--- config.mk ---
export PLATFORM = asap7
export DESIGN_NAME = scan_decoder
export DESIGN_NICKNAME = d
export VERILOG_FILES = /design/src/rtl/decoder_pkg.sv /design/src/rtl/decode_core.sv /design/src/rtl/scan_decoder.sv
export SDC_FILE = /design/constraint.sdc
export NUM_CORES = 1
export LEC_CHECK = 0
export ABC_AREA = 1
export BUFFER_PORTS_ARGS = -buffer_cell BUFx2_ASAP7_75t_R
export CAP_MARGIN = 40
export CORE_MARGIN = 1
export CORE_UTILIZATION = 40
export CORNER = TC
export CTS_BUF_LIST = BUFx8_ASAP7_75t_R
export DETAILED_ROUTE_END_ITERATION = 6
export GPL_ROUTABILITY_DRIVEN = 1
export GPL_TIMING_DRIVEN = 0
export PLACE_DENSITY_LB_ADDON = 0.1
export SYNTH_ARGS = -nofsm -noshare
export SYNTH_HDL_FRONTEND = slang
export SYNTH_HIERARCHICAL = 1
export SYNTH_MINIMUM_KEEP_SIZE = 0
export SYNTH_SLANG_ARGS = --single-unit
--- constraint.sdc ---
# times in ps, capacitances in fF
create_clock -name clk -period 280 [get_ports clk]
set_input_delay 14 -clock clk [delete_from_list [all_inputs] [get_ports clk]]
set_output_delay 14 -clock clk [all_outputs]
set_load 5 [all_outputs]
--- src/rtl/decoder_pkg.sv ---
// decoder_pkg: mode encodings and FSM state type shared by the scan decoder files.
package decoder_pkg;
   localparam logic [1:0] MODE_ONEHOT = 2'b00;
   localparam logic [1:0] MODE_THERM  = 2'b01;
   localparam logic [1:0] MODE_SCAN   = 2'b10;
   typedef enum logic {IDLE, SCAN} state_t;
endpackage

--- src/rtl/decode_core.sv ---
// decode_core: combinational code to one-hot / thermometer pattern.
//   code  : W-bit code to decode
//   therm : 1 selects thermometer (bits 0..code set), 0 selects one-hot
//   pat   : N-bit decoded pattern
module decode_core #(
   parameter  int W = 3,
   localparam int N = 2**W
) (
   input  logic [W-1:0] code,
   input  logic         therm,
   output logic [N-1:0] pat
);
   for (genvar i = 0; i < N; i++) begin : g_bit
      assign pat[i] = therm ? (code >= W'(i)) : (code == W'(i));
   end
endmodule

--- src/rtl/scan_decoder.sv ---
// scan_decoder: registered one-hot / thermometer decoder with an N-beat scan mode.
//   clk, reset (async, active-low), en (global enable)
//   in_valid/in_ready/code/mode : request side
//   out_valid/out_ready/result/out_last : registered result stream
module scan_decoder
   import decoder_pkg::*;
#(
   parameter  int W = 3,
   localparam int N = 2**W
) (
   input  logic         clk,
   input  logic         reset,
   input  logic         en,
   input  logic         in_valid,
   output logic         in_ready,
   input  logic [W-1:0] code,
   input  logic [1:0]   mode,
   output logic         out_valid,
   input  logic         out_ready,
   output logic [N-1:0] result,
   output logic         out_last
);
   state_t       state_q, state_d;
   logic [W-1:0] cnt_q, cnt_d, cur_q, cur_d;
   logic [N-1:0] res_q, res_d, pat;
   logic         valid_q, valid_d, last_q, last_d;
   logic         accept, xfer, step;
   assign in_ready  = en && state_q == IDLE && (!valid_q || out_ready);
   assign accept    = in_valid && in_ready;
   assign xfer      = valid_q && out_ready;
   // next scan beat loads whenever the output slot frees up (or is already empty)
   assign step      = state_q == SCAN && en && (!valid_q || out_ready);
   assign out_valid = valid_q;
   assign result    = res_q;
   assign out_last  = last_q;
   decode_core #(.W(W)) u_core (
      .code  (accept ? code : cur_q + 1'b1),
      .therm (accept && mode == MODE_THERM),
      .pat   (pat)
   );
   always_comb begin
      state_d = state_q;
      cnt_d   = cnt_q;
      cur_d   = cur_q;
      res_d   = res_q;
      valid_d = valid_q;
      last_d  = last_q;
      if (accept) begin
         res_d   = pat;
         valid_d = 1'b1;
         cur_d   = code;
         last_d  = mode != MODE_SCAN;
         state_d = mode == MODE_SCAN ? SCAN : IDLE;
         cnt_d   = mode == MODE_SCAN ? W'(1) : '0;
      end else if (step) begin
         // counter at N-1 means this load is the N-th beat; counter wraps back to 0
         res_d   = pat;
         valid_d = 1'b1;
         cur_d   = cur_q + 1'b1;
         cnt_d   = cnt_q + 1'b1;
         last_d  = &cnt_q;
         state_d = &cnt_q ? IDLE : SCAN;
      end else if (xfer) begin
         valid_d = 1'b0;
      end
   end
   always_ff @(posedge clk or negedge reset) begin
      if (!reset) begin
         state_q <= IDLE;
         cnt_q   <= '0;
         cur_q   <= '0;
         res_q   <= '0;
         valid_q <= 1'b0;
         last_q  <= 1'b0;
      end else begin
         state_q <= state_d;
         cnt_q   <= cnt_d;
         cur_q   <= cur_d;
         res_q   <= res_d;
         valid_q <= valid_d;
         last_q  <= last_d;
      end
   end
endmodule

--- asap7_excerpts/config.mk ---
# Excerpt of asap7/config.mk
# A value set with ?= is a default, which the design's own settings replace.
export DONT_USE_CELLS          = *x1p*_ASAP7* *xp*_ASAP7*
export DONT_USE_CELLS          += SDF* ICG*
export IO_PLACER_H             ?= M4
export IO_PLACER_V             ?= M5
export MIN_ROUTING_LAYER       ?= M2
export MIN_CLK_ROUTING_LAYER   ?= M4
export MAX_ROUTING_LAYER       ?= M7
--- asap7_excerpts/tech.lef ---
# Excerpt of asap7/lef/asap7_tech_1x_201209.lef
LAYER M1
  TYPE ROUTING ;
  DIRECTION VERTICAL ;
  PITCH 0.036 ;
  WIDTH 0.018 ;
END M1
LAYER M2
  TYPE ROUTING ;
  DIRECTION HORIZONTAL ;
  WIDTH 0.018 ;
  PITCH 0.045 0.036 ;
END M2
LAYER M3
  TYPE ROUTING ;
  DIRECTION VERTICAL ;
  PITCH 0.036 ;
  WIDTH 0.018 ;
END M3
LAYER M4
  TYPE ROUTING ;
  DIRECTION HORIZONTAL ;
  PITCH 0.048 ;
  WIDTH 0.024 ;
END M4
LAYER M5
  TYPE ROUTING ;
  DIRECTION VERTICAL ;
  PITCH 0.048 ;
  WIDTH 0.024 ;
END M5
LAYER M6
  TYPE ROUTING ;
  DIRECTION HORIZONTAL ;
  PITCH 0.064 ;
  WIDTH 0.032 ;
END M6
LAYER M7
  TYPE ROUTING ;
  DIRECTION VERTICAL ;
  PITCH 0.064 ;
  WIDTH 0.032 ;
  TYPE ROUTING ;
  DIRECTION VERTICAL ;
END M7
# Excerpt of asap7/lef/asap7sc7p5t_28_R_1x_220121a.lef
SITE asap7sc7p5t
  CLASS CORE ;
  SIZE 0.054 BY 0.270 ;
END asap7sc7p5t
--- asap7_excerpts/setRC.tcl ---
# Excerpt of asap7/setRC.tcl
# kohm/um and fF/um, for estimates until the routed wires are extracted.
set_layer_rc -layer M2 -resistance 4.62311E-02 -capacitance 1.84542E-01
set_layer_rc -layer M3 -resistance 3.63251E-02 -capacitance 1.53955E-01
set_layer_rc -layer M4 -resistance 2.03083E-02 -capacitance 1.89434E-01
set_layer_rc -layer M5 -resistance 1.93005E-02 -capacitance 1.71593E-01
set_layer_rc -layer M6 -resistance 1.18619E-02 -capacitance 1.76146E-01
set_layer_rc -layer M7 -resistance 1.25311E-02 -capacitance 1.47030E-01
set_wire_rc -signal -resistance 3.23151E-02 -capacitance 1.73323E-01
set_wire_rc -clock -resistance 5.13971E-02 -capacitance 1.44549E-01
--- asap7_excerpts/cells.lib ---
/* Excerpt of the cell library that the flow read, with its values unchanged. It holds, for a
   selection of cell families, the type with the most instances after synthesis (run 1). Some cells
   of the worst setup path after layout (run 1) are included. Delay tables are given for some arcs
   of that path. Further tables are examples, with their first few index points only. Units and
   nominal conditions, the same in each file, are given once. Other cells, attributes and tables are
   omitted. */
/* asap7/lib/NLDM/asap7sc7p5t_AO_RVT_TT_nldm_211120.lib.gz */
library (asap7sc7p5t_AO_RVT_TT_nldm_211120) {
  delay_model : table_lookup;
  capacitive_load_unit (1,ff);
  leakage_power_unit : "1pW";
  time_unit : "1ps";
  voltage_unit : "1V";
  nom_temperature : 25;
  nom_voltage : 0.7;
  operating_conditions (PVT_0P7V_25C) {
    process : 1;
    temperature : 25;
    voltage : 0.7;
  }
  lu_table_template (delay_template_7x7_x1) {
    variable_1 : input_net_transition;
    variable_2 : total_output_net_capacitance;
  }
  cell (AO21x2_ASAP7_75t_R) {
    area : 0.10206;
    pin (Y) {
      direction : output;
      function : "(A1 * A2) + (B)";
      max_capacitance : 92.16;
      timing () {
        related_pin : "A1";
        timing_sense : positive_unate;
        timing_type : combinational;
        cell_rise (delay_template_7x7_x1) {
          index_1 ("5, 10, 20, 40, 80, 160, 320");
          index_2 ("1.44, 2.88, 5.76, 11.52, 23.04, 46.08, 92.16");
          values ( \
            "20.2842, 23.944, 30.2981, 42.0542, 64.9992, 110.649, 201.796", \
            "21.4301, 25.0835, 31.4383, 43.1955, 66.1498, 111.801, 202.944", \
            "23.6579, 27.293, 33.6409, 45.3794, 68.3283, 113.982, 205.129", \
            "27.4792, 31.2099, 37.6147, 49.3877, 72.2717, 117.929, 209.096", \
            "33.1814, 36.9999, 43.4641, 55.2913, 78.4088, 124.023, 215.215", \
            "40.9707, 44.9927, 51.6106, 63.5778, 86.662, 132.432, 223.689", \
            "50.8409, 55.296, 62.2711, 74.4347, 97.5459, 143.323, 234.713" \
          );
        }
      }
    }
    pin (A1) {
      direction : input;
      capacitance : 0.556339;
      rise_capacitance : 0.556339;
      fall_capacitance : 0.548766;
    }
    pin (A2) {
      direction : input;
      capacitance : 0.5718;
      rise_capacitance : 0.5718;
      fall_capacitance : 0.571398;
    }
    pin (B) {
      direction : input;
      capacitance : 0.572446;
      rise_capacitance : 0.565206;
      fall_capacitance : 0.572446;
    }
  }
}
/* asap7/lib/NLDM/asap7sc7p5t_INVBUF_RVT_TT_nldm_220122.lib.gz */
library (asap7sc7p5t_INVBUF_RVT_TT_nldm_211120) {
  cell (INVx1_ASAP7_75t_R) {
    area : 0.04374;
    leakage_power () {
      value : 51.1588;
    }
    pin (Y) {
      direction : output;
      function : "!A";
      max_capacitance : 46.08;
    }
    pin (A) {
      direction : input;
      capacitance : 0.619928;
      rise_capacitance : 0.619928;
      fall_capacitance : 0.619647;
    }
  }
}
/* asap7/lib/NLDM/asap7sc7p5t_OA_RVT_TT_nldm_211120.lib.gz */
library (asap7sc7p5t_OA_RVT_TT_nldm_211120) {
  cell (OAI21x1_ASAP7_75t_R) {
    area : 0.11664;
    leakage_power () {
      value : 140.085;
    }
    pin (Y) {
      direction : output;
      function : "(!A1 * !A2) + (!B)";
      max_capacitance : 46.08;
    }
    pin (A1) {
      direction : input;
      capacitance : 1.1124;
      rise_capacitance : 1.1124;
      fall_capacitance : 1.09705;
    }
    pin (A2) {
      direction : input;
      capacitance : 0.952497;
      rise_capacitance : 0.952497;
      fall_capacitance : 0.952422;
    }
    pin (B) {
      direction : input;
      capacitance : 1.25069;
      rise_capacitance : 1.24855;
      fall_capacitance : 1.25069;
    }
  }
}
/* asap7/lib/NLDM/asap7sc7p5t_SEQ_RVT_TT_nldm_220123.lib */
library (asap7sc7p5t_SEQ_RVT_TT_nldm_220123) {
  power_lut_template (passive_power_template_7x1) {
    variable_1 : input_transition_time;
  }
  cell (DFFASRHQNx1_ASAP7_75t_R) {
    area : 0.37908;
    leakage_power () {
      value : 288.555;
    }
    pin (QN) {
      direction : output;
      function : "IQN";
      max_capacitance : 46.08;
    }
    pin (CLK) {
      direction : input;
      capacitance : 0.462899;
      rise_capacitance : 0.462899;
      fall_capacitance : 0.461096;
      internal_power () {
        when : "(!D * !RESETN * !SETN * !QN)";
        rise_power (passive_power_template_7x1) {
          index_1 ("5, 10, 20");
          values ( \
            "0.267014, 0.264108, 0.259228" \
          );
        }
      }
    }
    pin (D) {
      direction : input;
      capacitance : 0.561679;
      rise_capacitance : 0.561679;
      fall_capacitance : 0.558755;
    }
    pin (RESETN) {
      direction : input;
      capacitance : 0.73979;
      rise_capacitance : 0.73979;
      fall_capacitance : 0.737324;
    }
    pin (SETN) {
      direction : input;
      capacitance : 1.07945;
      rise_capacitance : 1.07724;
      fall_capacitance : 1.07945;
    }
    ff (IQN,IQNN) {
      clear : "!SETN";
      clocked_on : "CLK";
      next_state : "!D";
      preset : "!RESETN";
    }
  }
}
/* asap7/lib/NLDM/asap7sc7p5t_SIMPLE_RVT_TT_nldm_211120.lib.gz */
library (asap7sc7p5t_SIMPLE_RVT_TT_nldm_211120) {
  lu_table_template (delay_template_7x7_x1) {
    variable_1 : input_net_transition;
    variable_2 : total_output_net_capacitance;
  }
  cell (NAND2x1_ASAP7_75t_R) {
    area : 0.08748;
    leakage_power () {
      value : 91.2355;
    }
    pin (Y) {
      direction : output;
      function : "(!A) + (!B)";
      max_capacitance : 46.08;
      timing () {
        related_pin : "B";
        timing_sense : negative_unate;
        timing_type : combinational;
        cell_fall (delay_template_7x7_x1) {
          index_1 ("5, 10, 20, 40, 80, 160, 320");
          index_2 ("0.72, 1.44, 2.88, 5.76, 11.52, 23.04, 46.08");
          values ( \
            "6.5223, 8.65977, 12.8212, 21.0656, 37.5115, 70.413, 136.198", \
            "8.14373, 10.2745, 14.4145, 22.6994, 39.1016, 72.107, 137.834", \
            "10.2158, 13.1088, 17.7457, 25.9856, 42.3784, 75.3163, 141.036", \
            "12.9037, 16.8992, 23.1671, 32.7547, 49.335, 82.1571, 147.899", \
            "15.9811, 21.3879, 30.0204, 43.0511, 62.8081, 95.4389, 161.352", \
            "19.2702, 26.6206, 38.4652, 56.308, 82.4591, 122.475, 188.335", \
            "21.6028, 31.7518, 47.6553, 72.2157, 108.6, 161.703, 241.635" \
          );
        }
      }
    }
    pin (A) {
      direction : input;
      capacitance : 0.990183;
      rise_capacitance : 0.990183;
      fall_capacitance : 0.953971;
    }
    pin (B) {
      direction : input;
      capacitance : 0.990331;
      rise_capacitance : 0.988843;
      fall_capacitance : 0.990331;
    }
  }
  cell (NOR2x1_ASAP7_75t_R) {
    area : 0.08748;
    leakage_power () {
      value : 82.0628;
    }
    pin (Y) {
      direction : output;
      function : "(!A * !B)";
      max_capacitance : 46.08;
    }
    pin (A) {
      direction : input;
      capacitance : 1.00136;
      rise_capacitance : 0.963743;
      fall_capacitance : 1.00136;
    }
    pin (B) {
      direction : input;
      capacitance : 1.01718;
      rise_capacitance : 1.01718;
      fall_capacitance : 1.01471;
    }
  }
  cell (NOR2x2_ASAP7_75t_R) {
    area : 0.1458;
    pin (Y) {
      direction : output;
      function : "(!A * !B)";
      max_capacitance : 92.16;
      timing () {
        related_pin : "A";
        timing_sense : negative_unate;
        timing_type : combinational;
        cell_fall (delay_template_7x7_x1) {
          index_1 ("5, 10, 20, 40, 80, 160, 320");
          index_2 ("1.44, 2.88, 5.76, 11.52, 23.04, 46.08, 92.16");
          values ( \
            "8.76278, 11.2455, 16.0231, 25.4734, 44.2764, 81.7924, 156.787", \
            "10.4477, 12.9059, 17.7242, 27.2258, 45.9804, 83.4659, 158.431", \
            "13.5865, 16.426, 21.2654, 30.7164, 49.3939, 86.9304, 161.945", \
            "18.053, 21.9103, 27.9938, 37.7915, 56.8479, 94.0475, 168.771", \
            "24.284, 29.2631, 37.7358, 50.7992, 71.1425, 108.77, 183.167", \
            "32.8852, 39.7277, 51.1371, 69.0059, 96.1744, 137.75, 212.391", \
            "44.9719, 53.9471, 69.1675, 93.7369, 130.099, 186.405, 269.296" \
          );
        }
      }
    }
    pin (A) {
      direction : input;
      capacitance : 1.93079;
      rise_capacitance : 1.86264;
      fall_capacitance : 1.93079;
    }
    pin (B) {
      direction : input;
      capacitance : 2.05083;
      rise_capacitance : 2.05083;
      fall_capacitance : 2.04352;
    }
  }
}
## Word-level counts from Yosys, hierarchy flattened

Cells that the tools add are included.

- Register bits: 17
- Latch bits: 0
- RAM bits: 0
- Memory bits (read-only): 0
- Input port bits: 10
- Output and inout bits: 11
- Logic and storage cells: 64
- Memories: 0

- Add/subtract/negate cells: 2
- $mul: 0
- Divide/modulo/power cells: 0
- Order comparisons: 7
- Equality and inequality tests: 10
- Shift operators: 0
- Muxes and demuxes: 25
- Bitwise operators: 1
- Reductions and logical operators: 13

Operator list:

| cell | count |
|---|---|
| $mux W1 | 18 |
| $mux W8 | 2 |
| $mux W3 | 5 |
| $eq A3 B3 Y1 const B | 4 |
| $ge A3 B3 Y1 const B | 4 |
| $logic_and A1 B1 Y1 | 7 |
| $add A3 B1 Y3 const B | 2 |
| $eq A3 B2 Y1 const B | 2 |
| $ge A3 B2 Y1 const B | 2 |
| $eq A3 B1 Y1 const B | 1 |
| $ge A3 B1 Y1 const B | 1 |
| $logic_not A3 Y1 | 1 |
| $reduce_and A3 Y1 | 1 |
| $reduce_bool A3 Y1 | 1 |
| $eq A2 B1 Y1 const B | 1 |
| $eq A2 B2 Y1 const B | 1 |
| $ne A2 B2 Y1 const B | 1 |
| $reduce_bool A2 Y1 | 1 |
| $logic_not A1 Y1 | 1 |
| $logic_or A1 B1 Y1 | 1 |
| $not A1 Y1 | 1 |

## Depth between registers and ports, before layout

Gate-level depths: netlist (run 1).

- Word-level depth: 9
- Gate-level depth with buffers: 11

## Hierarchy

The synthesis (run 1) kept the hierarchy.

Modules (own cells, without submodules):

| module | times used | cells an instance | area an instance (sq um) | seq. area each (sq um) |
|---|---|---|---|---|
| scan_decoder | 1 | 104 | 14.288 | 6.444 |
| decode_core | 1 | 23 | 2.931 | 0.000 |

## Worst setup path before layout (run 1)

OpenSTA, ideal clock, no wires.

- Path kind: register to register
- From: register valid_q (netlist: out_valid)
- To: register res_q[4] (netlist: result[4])
- Library setup time: 18.8 ps
- Arrival: 284.1 ps
- Slack: -22.9 ps
- Cell stages (with the launch flop): 11
- Buffers on the path: 0
- Period minus slack after synthesis: 302.9 ps
- Cells stage by stage: DFFASRHQNx1 > NOR2x2 > NOR2x2 > NAND2x2 > NAND2x1 > NAND2x1 > INVx1 > INVx4 > NAND2x1 > OAI21x1 > AO21x2

- Longest elaborated chain between the ends: 9

RTL lines:

| item | line | source |
|---|---|---|
| start, declared | scan_decoder.sv:26 | `logic valid_q, valid_d, last_q, last_d;` |
| start signal, assigned | scan_decoder.sv:80 | `valid_q <= valid_d;` |
| $logic_not A1 Y1 * | scan_decoder.sv:28 | `assign in_ready = en && state_q == IDLE && (!valid_q \|\| out_ready);` |
| $logic_or A1 B1 Y1 * | scan_decoder.sv:28 |  |
| $logic_and A1 B1 Y1 * | scan_decoder.sv:28 |  |
| net in_ready | scan_decoder.sv:15 | `output logic in_ready,` |
| $logic_and A1 B1 Y1 * | scan_decoder.sv:29 | `assign accept = in_valid && in_ready;` |
| $mux W3 | scan_decoder.sv:37 | `.code (accept ? code : cur_q + 1'b1),` |
| $ge A3 B3 Y1 or $eq A3 B3 Y1 (tied branches) | decode_core.sv:14 | `assign pat[i] = therm ? (code >= W'(i)) : (code == W'(i));` |
| $mux W1 * | decode_core.sv:14 |  |
| net pat[4] | scan_decoder.sv:25 | `logic [N-1:0] res_q, res_d, pat;` |
| $mux W8 | scan_decoder.sv:55 | `end else if (step) begin` |
| $mux W8 * | scan_decoder.sv:48 | `if (accept) begin` |
| end signal, assigned | scan_decoder.sv:79 | `res_q <= res_d;` |
| end, declared | scan_decoder.sv:25 |  |

The timed path passes the listed nets; every way through them passes the cells marked *. The select of a mux whose other input is x is not followed.
A chain may end at the register's enable or synchronous reset.

## Worst setup path after layout (run 1)

- From: register valid_q (netlist: out_valid)
- To: register res_q[2] (netlist: result[2])

- Longest elaborated chain between the ends: 9

RTL lines:

| item | line |
|---|---|
| $logic_not A1 Y1 * | scan_decoder.sv:28 |
| $logic_or A1 B1 Y1 * | scan_decoder.sv:28 |
| $logic_and A1 B1 Y1 * | scan_decoder.sv:28 |
| $logic_and A1 B1 Y1 * | scan_decoder.sv:29 |
| $mux W3 | scan_decoder.sv:37 |
| $ge A3 B2 Y1 or $eq A3 B2 Y1 (tied branches) | decode_core.sv:14 |
| $mux W1 * | decode_core.sv:14 |
| net pat[2] | scan_decoder.sv:25 |
| $mux W8 | scan_decoder.sv:55 |
| $mux W8 * | scan_decoder.sv:48 |

Marked as above.

## The excerpt's cells in the synthesized netlist (run 1)

Cells by type:

| cell type | count | area of all instances (sq um) |
|---|---|---|
| INVx1 | 20 | 0.875 |
| DFFASRHQNx1 | 17 | 6.444 |
| NOR2x1 | 14 | 1.225 |
| OAI21x1 | 11 | 1.283 |
| NAND2x1 | 11 | 0.962 |
| AO21x2 | 5 | 0.510 |
| NOR2x2 | 3 | 0.437 |
| other types (19) | 46 | 5.482 |
| total | 127 | 17.219 |

## Worst setup path after layout (run 1), arc by arc

With extracted wires. A load is pins plus wire; the timer also models wire resistance, so a delay can differ from the table's value at that load.

- Path kind: register to register
- Clock arrival at the launching flip-flop: 43.4 ps

Arcs:

| cell type | timing arc | edges | wire delay to the input (ps) | input slew (ps) | fanout | output load (fF) | cell delay (ps) | arrival at the output (ps) |
|---|---|---|---|---|---|---|---|---|
| DFFASRHQNx1 | CLK->QN | rise->fall | 0.0 | 13.6 | 2 | 2.86 | 69.9 | 113.3 |
| NOR2x2 | B->Y | fall->rise | 0.3 | 38.3 | 2 | 2.74 | 19.6 | 133.1 |
| NOR2x2 | A->Y | rise->fall | 0.3 | 24.0 | 2 | 3.06 | 17.7 | 151.1 |
| NAND2x2 | B->Y | fall->rise | 0.4 | 18.7 | 5 | 5.86 | 22.4 | 173.9 |
| NAND2x1 | B->Y | rise->fall | 0.3 | 33.4 | 1 | 1.12 | 14.0 | 188.3 |
| NAND2x1 | B->Y | fall->rise | 0.1 | 16.0 | 2 | 2.28 | 18.7 | 207.1 |
| INVx2 | A->Y | rise->fall | 0.1 | 27.2 | 1 | 2.37 | 13.1 | 220.3 |
| BUFx12f | A->Y | fall->fall | 0.1 | 14.6 | 7 | 11.81 | 21.8 | 242.2 |
| INVx8 | A->Y | fall->rise | 0.9 | 13.1 | 3 | 5.42 | 9.1 | 252.3 |
| NAND2x2 | B->Y | rise->fall | 0.5 | 10.3 | 2 | 2.20 | 9.5 | 262.2 |
| AOI21x1 | A2->Y | fall->rise | 0.2 | 14.1 | 1 | 0.64 | 12.3 | 274.7 |
| AO21x2 | A1->Y | rise->rise | 0.1 | 13.6 | 1 | 0.97 | 21.0 | 295.7 |

- Arrival: 295.9 ps
- Data required time: 307.2 ps
- Slack: 11.4 ps

==> metrics.yaml, run 1 <==
grt:
  grtUsageTotal_pct: 5.040
  overflow: 0
  grt.busiest_layer: "M2"
  grt_max_degree: 18
  grt_use_m4_pct: 1.810
  grt_pass1_wl_um: 484
  grt_util_m2_pct: 10.56
  m3_usage_pct: 10.17
  grt_pass1_vias: 1084
min_path:
  min_path_type: "input pin to flop"
  worstHoldStart: "in_valid"
placed_design:
  globalplace.congestion: 0.4834
  numPortBuffers: 19
  place_area_sq_um: 20.82
  dp.final_hpwl_um: 215.2
layout:
  final_area_sq_um: 22.19
  diodes: 0
  nets: 187
  syn_to_final_growth_pct: 28.87
  layout-drive-gt1-share_pct: 38.07
  fin_util_pct: 52.41
status:
  status: "completed"
cts:
  clk_latency_ps: 44
  htree_levels: 1
  cts.path.max_buffers: 2
  tritoncts: "done"
  cts_resized: 0
  clkSinkCount: 17
  clk_pin_slew_ps: 14
  root_buffer: "BUFx8"
  numCtsBuffers: 3
timing:
  post-route-min-period_ps: 268.6
  setup_viol: 0
  tightest_slew_ps: 78.54
  timing.final.crit_share_pct: 95.94
  slew_headroom_pct: 75.46
  rsz0062_at_grt: "false"
  fin_skew_ps: 1.748
  hold_viol_final: 0
  max_freq_mhz: 3722
  finalSetupTns_ps: 0
  drv_slew: 0
detailed_routing:
  wl_um: 274
  drc: 0
  antenna_left: 0
  drt_iter0_markers: 3
  drt_first_pass_iters: 3
  wl_per_cell_um: 1.223
  viasPerCell: 4.960
  dr_total_vias: 1111
setup_path:
  r2r-start: "out_valid$_DFFE_PN0P_"
  crit_path_end_kind: "flop"
  cp.arrival_ps: 296
  endpoint: "result[2]$_DFFE_PN0P_"
  rr_worst_depth: 11
  cp_max_fo: 7
  regToRegSetupSlack_ps: 11
  crit_required_ps: 307
  startpoint: "out_valid$_DFFE_PN0P_"
  critPathKind: "flop to flop"
  rr_endpoint: "result[2]$_DFFE_PN0P_"
  startpoint_type: "flop"
synthesis:
  synthAdderAreaFrac_pct: 0
  synthSimpleGateAreaFrac_pct: 28.20
  seq_area_frac_synth_pct: 37.43
  yosysWarnings: 33
  synth-xor-area-share_pct: 1.863
  ys_ff_latch: 17
  synthCells: 127
  synth_compound_area_share_pct: 18.71
  ys_types: 26
  syn_area_sq_um: 17.22
  synth.avg_cell_area_sq_um: 0.1356
  synth_comb_area_leader: "simple AND/OR/NAND/NOR gates"
pwr:
  swShare_pct: 45.86
  p_clk_share_pct: 11.3
  ir_drop_uv: 5550
  power.switching_uw: 246.8
  comb_power_share_pct: 64.2
  p_int_uw: 291.3
  p_seq_share_pct: 24.5
  power.density_mw_per_mm2: 24250
  leakage_nw: 16.46
job:
  cap_violations: 0
die:
  die_h_um: 8.561
  die_area_sq_um: 73.29
  rows: 24
  ios: 21
  fp.dieW_um: 8.561
  core-area_sq_um: 42.34
  initial_core_util_pct: 40.67
area by class of cell:
cell class                 instances  area [sq um]
multi-input combinational         77         8.456
timing repair buffer              29         2.187
tap                               48         1.400
buffer                             6        0.9331
clock inverter                     1       0.04374
inverter                          26         1.458
fill                             223         20.15
sequential                        17         6.444
clock buffer                       3        0.5249
tie                               17        0.7436
placed cells by master (no fill, tap or decap), drive strengths merged:
cell       instances
XOR2               1
NAND3              5
AOI21              7
OAI21             11
NOR2              17
XNOR2              1
BUF               38
TIEHI             17
AOI211             1
DFFASRHQN         17
INV               27
AND3               3
NAND2             15
AND2               6
AO21              10
sequential cells by signal, summed over array words and instances, names as in the netlist:
signal     count
cnt_q          3
out_last       1
cur_q          3
out_valid      1
state_q        1
result         8
power by group through the flow:
stage | Sequential, mW | Clock (mW) | Combinational, mW
floorplan | 0.132 | 0 | 0.304
global placement | 0.133 | 0 | 0.338
detailed placement | 0.134 | 0 | 0.341
CTS | 0.132 | 0.0627 | 0.347
global route | 0.134 | 0.0644 | 0.361
finish | 0.132 | 0.0610 | 0.345
Yosys cell counts, drive strengths merged:
master | count | area, sq um
AOI211 | 1 | 0.1750
AOI21 | 7 | 0.8165
NAND2 | 15 | 1.545
BUF | 6 | 0.9331
DFFASRHQN | 17 | 6.444
XNOR2 | 1 | 0.1604
AND3 | 3 | 0.2624
NOR2 | 17 | 1.662
XOR2 | 1 | 0.1604
AO21 | 10 | 0.9477
AND2 | 6 | 0.5832
OAI21 | 11 | 1.283
TIEHI | 1 | 0.04374
INV | 26 | 1.400
NAND3 | 5 | 0.8019
worst max-delay path, stage by stage (launching register included):
cell	delay, ps
DFFASRHQNx1	70
NOR2x2	20
NOR2x2	18
NAND2x2	22
NAND2x1	14
NAND2x1	19
INVx2	13
BUFx12f	22
INVx8	9
NAND2x2	9
AOI21x1	12
AO21x2	21
stage by stage:
stage,hold WS [ps],instances,worst slack [ps],power [mW]
floorplan,-7.163,143,-12.59,0.4353
CTS,1.842,223,6.742,0.5423
detailed placement,27.09,210,-16.74,0.4749
finish,2.602,224,11.36,0.5381
global placement,26.85,210,-12.53,0.4716
global route,3.347,224,0.5894,0.5594
worst min-delay path by stage:
stage | endpoint | slack [ps] | cells past startpoint
2_1_floorplan | cnt_q[0]$_DFFE_PN0P_ | -7 | 0
3_3_place_gp | result[4]$_DFFE_PN0P_ | 27 | 1
3_5_place_dp | result[4]$_DFFE_PN0P_ | 27 | 1
4_1_cts | state_q$_DFFE_PN0P_ | 2 | 3
5_1_grt | state_q$_DFFE_PN0P_ | 3 | 3
6_report | state_q$_DFFE_PN0P_ | 3 | 3
per-layer routing:
layer,share of wire [%],vias up,wire length [um]
M1,-,466,-
M2,39,593,107
M3,50,38,136
M4,6.6,14,18
M5,4.0,0,11
M6,0,0,0
M7,0,-,0
repair_timing:
action / in CTS / in global routing
hold buffers: 5 / 0
endpoints found under the setup margin: 8 / 6
hold endpoints to repair: 18 / 0
setup buffers: 4 / 1
pin swaps: 2 / 2
cell families after synthesis:
logic type / Yosys count
compound gates: 29
other cells: 1
flops: 17
xor+xnor: 2
simple gates: 46
buf+inv: 32
(Power assumes the default switching activity.)
==> run 2, diff against run 1 <==
CORE_MARGIN = 1.5   (was 1)
==> run 2 against run 1 <==
Hold slack gained 1.0 ps. Sequential share of layout area fell by 0.23 points. Die area is 25% higher. Clock skew down 0.098 ps. Wire length rose by 11%. Design area rose by 0.79%. Power increased by 2.9%. Clock power is 3% higher. Fmax decreased by 1.2%. Sequential cell count did not move. Core utilization rose by 2.7 points. Critical endpoint unchanged. Largest power group unchanged.
==> metrics.yaml, run 2 (synthesized netlist as in run 1, its figures left out) <==
pwr:
  leakage_nw: 16.78  # +1.9%
  p_seq_share_pct: 23.9  # -0.6 points
  power.switching_uw: 253.4  # +2.7%
  ir_drop_uv: 6322  # +14%
  p_int_uw: 300.5  # +3.1%
  power.density_mw_per_mm2: 24770  # +2.1%
  swShare_pct: 45.75  # -0.11 points
  total_power_uw: 553.9  # +2.9%
  comb_power_share_pct: 64.8  # +0.6 points
  p_clk_share_pct: 11.3  # about the same
grt:
  grt_max_degree: 18  # unchanged
  overflow: 0  # unchanged
  grt_pass1_vias: 1149  # +6.0%
  grtUsageTotal_pct: 4.346  # -0.69 points
  grt_pass1_wl_um: 509  # +5.2%
setup_path:
  startpoint_type: "flop"
  cp.arrival_ps: 299  # +3 ps
  crit_path_end_kind: "flop"
  crit_required_ps: 307  # about the same
  r2r-start: "out_valid$_DFFE_PN0P_"
  critPathKind: "flop to flop"
  cp_max_fo: 6  # -1
  startpoint: "out_valid$_DFFE_PN0P_"
layout:
  layout_commonest_cell: "BUFx2"
  largest_reg_flops: 8  # unchanged
  syn_to_final_growth_pct: 29.89
  multi_input_area_sq_um: 8.456  # unchanged
  nFillCells: 239  # +7.2%
  nets: 189  # +1.1%
  ff_latch_area_sq_um: 6.444  # unchanged
  layout-drive-gt1-share_pct: 39.33  # +1.3 points
  diodes: 0  # unchanged
  final_cell_mix: "BUFx2, INVx1, DFFASRHQNx1, TIEHIx1, NOR2x1"
min_path:
  worstHoldStart: "in_valid"
  min_path_type: "input pin to flop"
timing:
  finalWorstSetupSlack_ps: 8.153  # -3.210 ps
  hold_viol_final: 0  # unchanged
  slew_headroom_pct: 75.55  # +0.090 points
  post-route-min-period_ps: 271.8  # +3.210 ps
  rsz0062_at_grt: "true"
  tightest_slew_ps: 78.25  # -0.2864 ps
  holdWs_ps: 3.615  # +1.013 ps
  drv_slew: 0  # unchanged
  fin_skew_ps: 1.650  # -0.09769 ps
  timing.final.crit_share_pct: 97.09  # +1.1 points
  max_freq_mhz: 3679  # -1.2%
  setup_viol: 0  # unchanged
cts:
  cts.path.max_buffers: 2  # unchanged
  tritoncts: "done"
  clk_pin_slew_ps: 15  # about the same
  clkSinkCount: 17  # unchanged
  htree_levels: 1  # unchanged
  numCtsBuffers: 3  # unchanged
  root_buffer: "BUFx8"
  clk_latency_ps: 44  # about the same
job:
  cap_violations: 0  # unchanged
die:
  rows: 23  # -4.2%
  fp.dieW_um: 9.561  # +12%
  ios: 21  # unchanged
  initial_core_util_pct: 42.44  # +1.8 points
  die_h_um: 9.561  # +12%
  die_area_sq_um: 91.41  # +25%
  core-area_sq_um: 40.58  # -4.2%
placed_design:
  dp.final_hpwl_um: 230.9  # +7.3%
  pre_cts_slack_ps: -17.60  # -0.8574 ps
  globalplace.congestion: 0.4710  # -2.6%
  numPortBuffers: 19  # unchanged
detailed_routing:
  drt_iter0_markers: 2  # -1
  wl_per_cell_um: 1.357  # +11%
  viasPerCell: 5.156  # +4.0%
  wl_um: 304  # +11%
  drt_first_pass_iters: 2  # -1
  dr_total_vias: 1155  # +4.0%
  drc: 0  # unchanged
  antenna_left: 0  # unchanged
status:
  status: "completed"
run 2: critical path, cell delays in order, from the launching register on:
cell and delay [ps]:
DFFASRHQNx1 71, NOR2x2 20, NOR2x2 19, NAND2x2 23, NAND2x1 14, NAND2x1 17, INVx1 12, BUFx6f 23
INVx5 11, NOR2x2 9, AOI21x1 13, AO21x2 21
run 2: stage by stage:
step / utilization [%] / instances / instance area [sq um] / setup TNS, ps
2_1_floorplan: - / 143 / 18.04 / -72.34
3_3_place_gp: 51.17 / 208 / 20.76 / -83.58
3_5_place_dp: 51.17 / 208 / 20.76 / -116.0
4_1_cts: 54.37 / 221 / 22.06 / 0
5_1_grt: 55.12 / 224 / 22.37 / -3.381
6_report: 55.12 / 224 / 22.37 / 0
run 2: timing repair:
item                       in CTS  in global routing
setup endpoints to repair       8                  6
cloned                          0                  0
hold buffers                    5                  0
pin swaps                       2                  6
setup buffers                   4                  3
gates resized for setup         0                  2
hold endpoints to repair       18                  0
run 2: routing by layer:
metal  global-route usage [%]  wire length, um
M2                      9.128              117
M3                      8.819              154
M4                      1.232               14
M5                      1.939               18
M6                          0                0
M7                          0                0
run 2: layout make-up:
type | instances | area share [%]
Multi-Input combinational cell | 77 | 37.81
Sequential cell | 17 | 28.81
Timing Repair Buffer | 31 | 10.69
Inverter | 26 | 6.584
Tap cell | 46 | 5.997
Buffer | 6 | 4.172
Tie cell | 17 | 3.325
Clock buffer | 3 | 2.347
Clock inverter | 1 | 0.2608
run 2: worst paths after layout:
check,endpoint,slack (ps),cells past startpoint
max,result[2]$_DFFE_PN0P_,8,11
min,state_q$_DFFE_PN0P_,4,3
max reg2reg,result[2]$_DFFE_PN0P_,8,11
min reg2reg,out_last$_DFFE_PN0P_,73,3
max in group asynchronous,cur_q[2]$_DFFE_PN0P_,252,3
min in group asynchronous,result[5]$_DFFE_PN0P_,9,3
run 2: power groups by stage:
stage | combinational (mW) | sequential, mW | clock [mW]
6_report | 0.359 | 0.132 | 0.0627
3_5_place_dp | 0.342 | 0.134 | 0
4_1_cts | 0.349 | 0.132 | 0.0638
3_3_place_gp | 0.339 | 0.133 | 0
2_1_floorplan | 0.304 | 0.132 | 0
5_1_grt | 0.375 | 0.134 | 0.0658
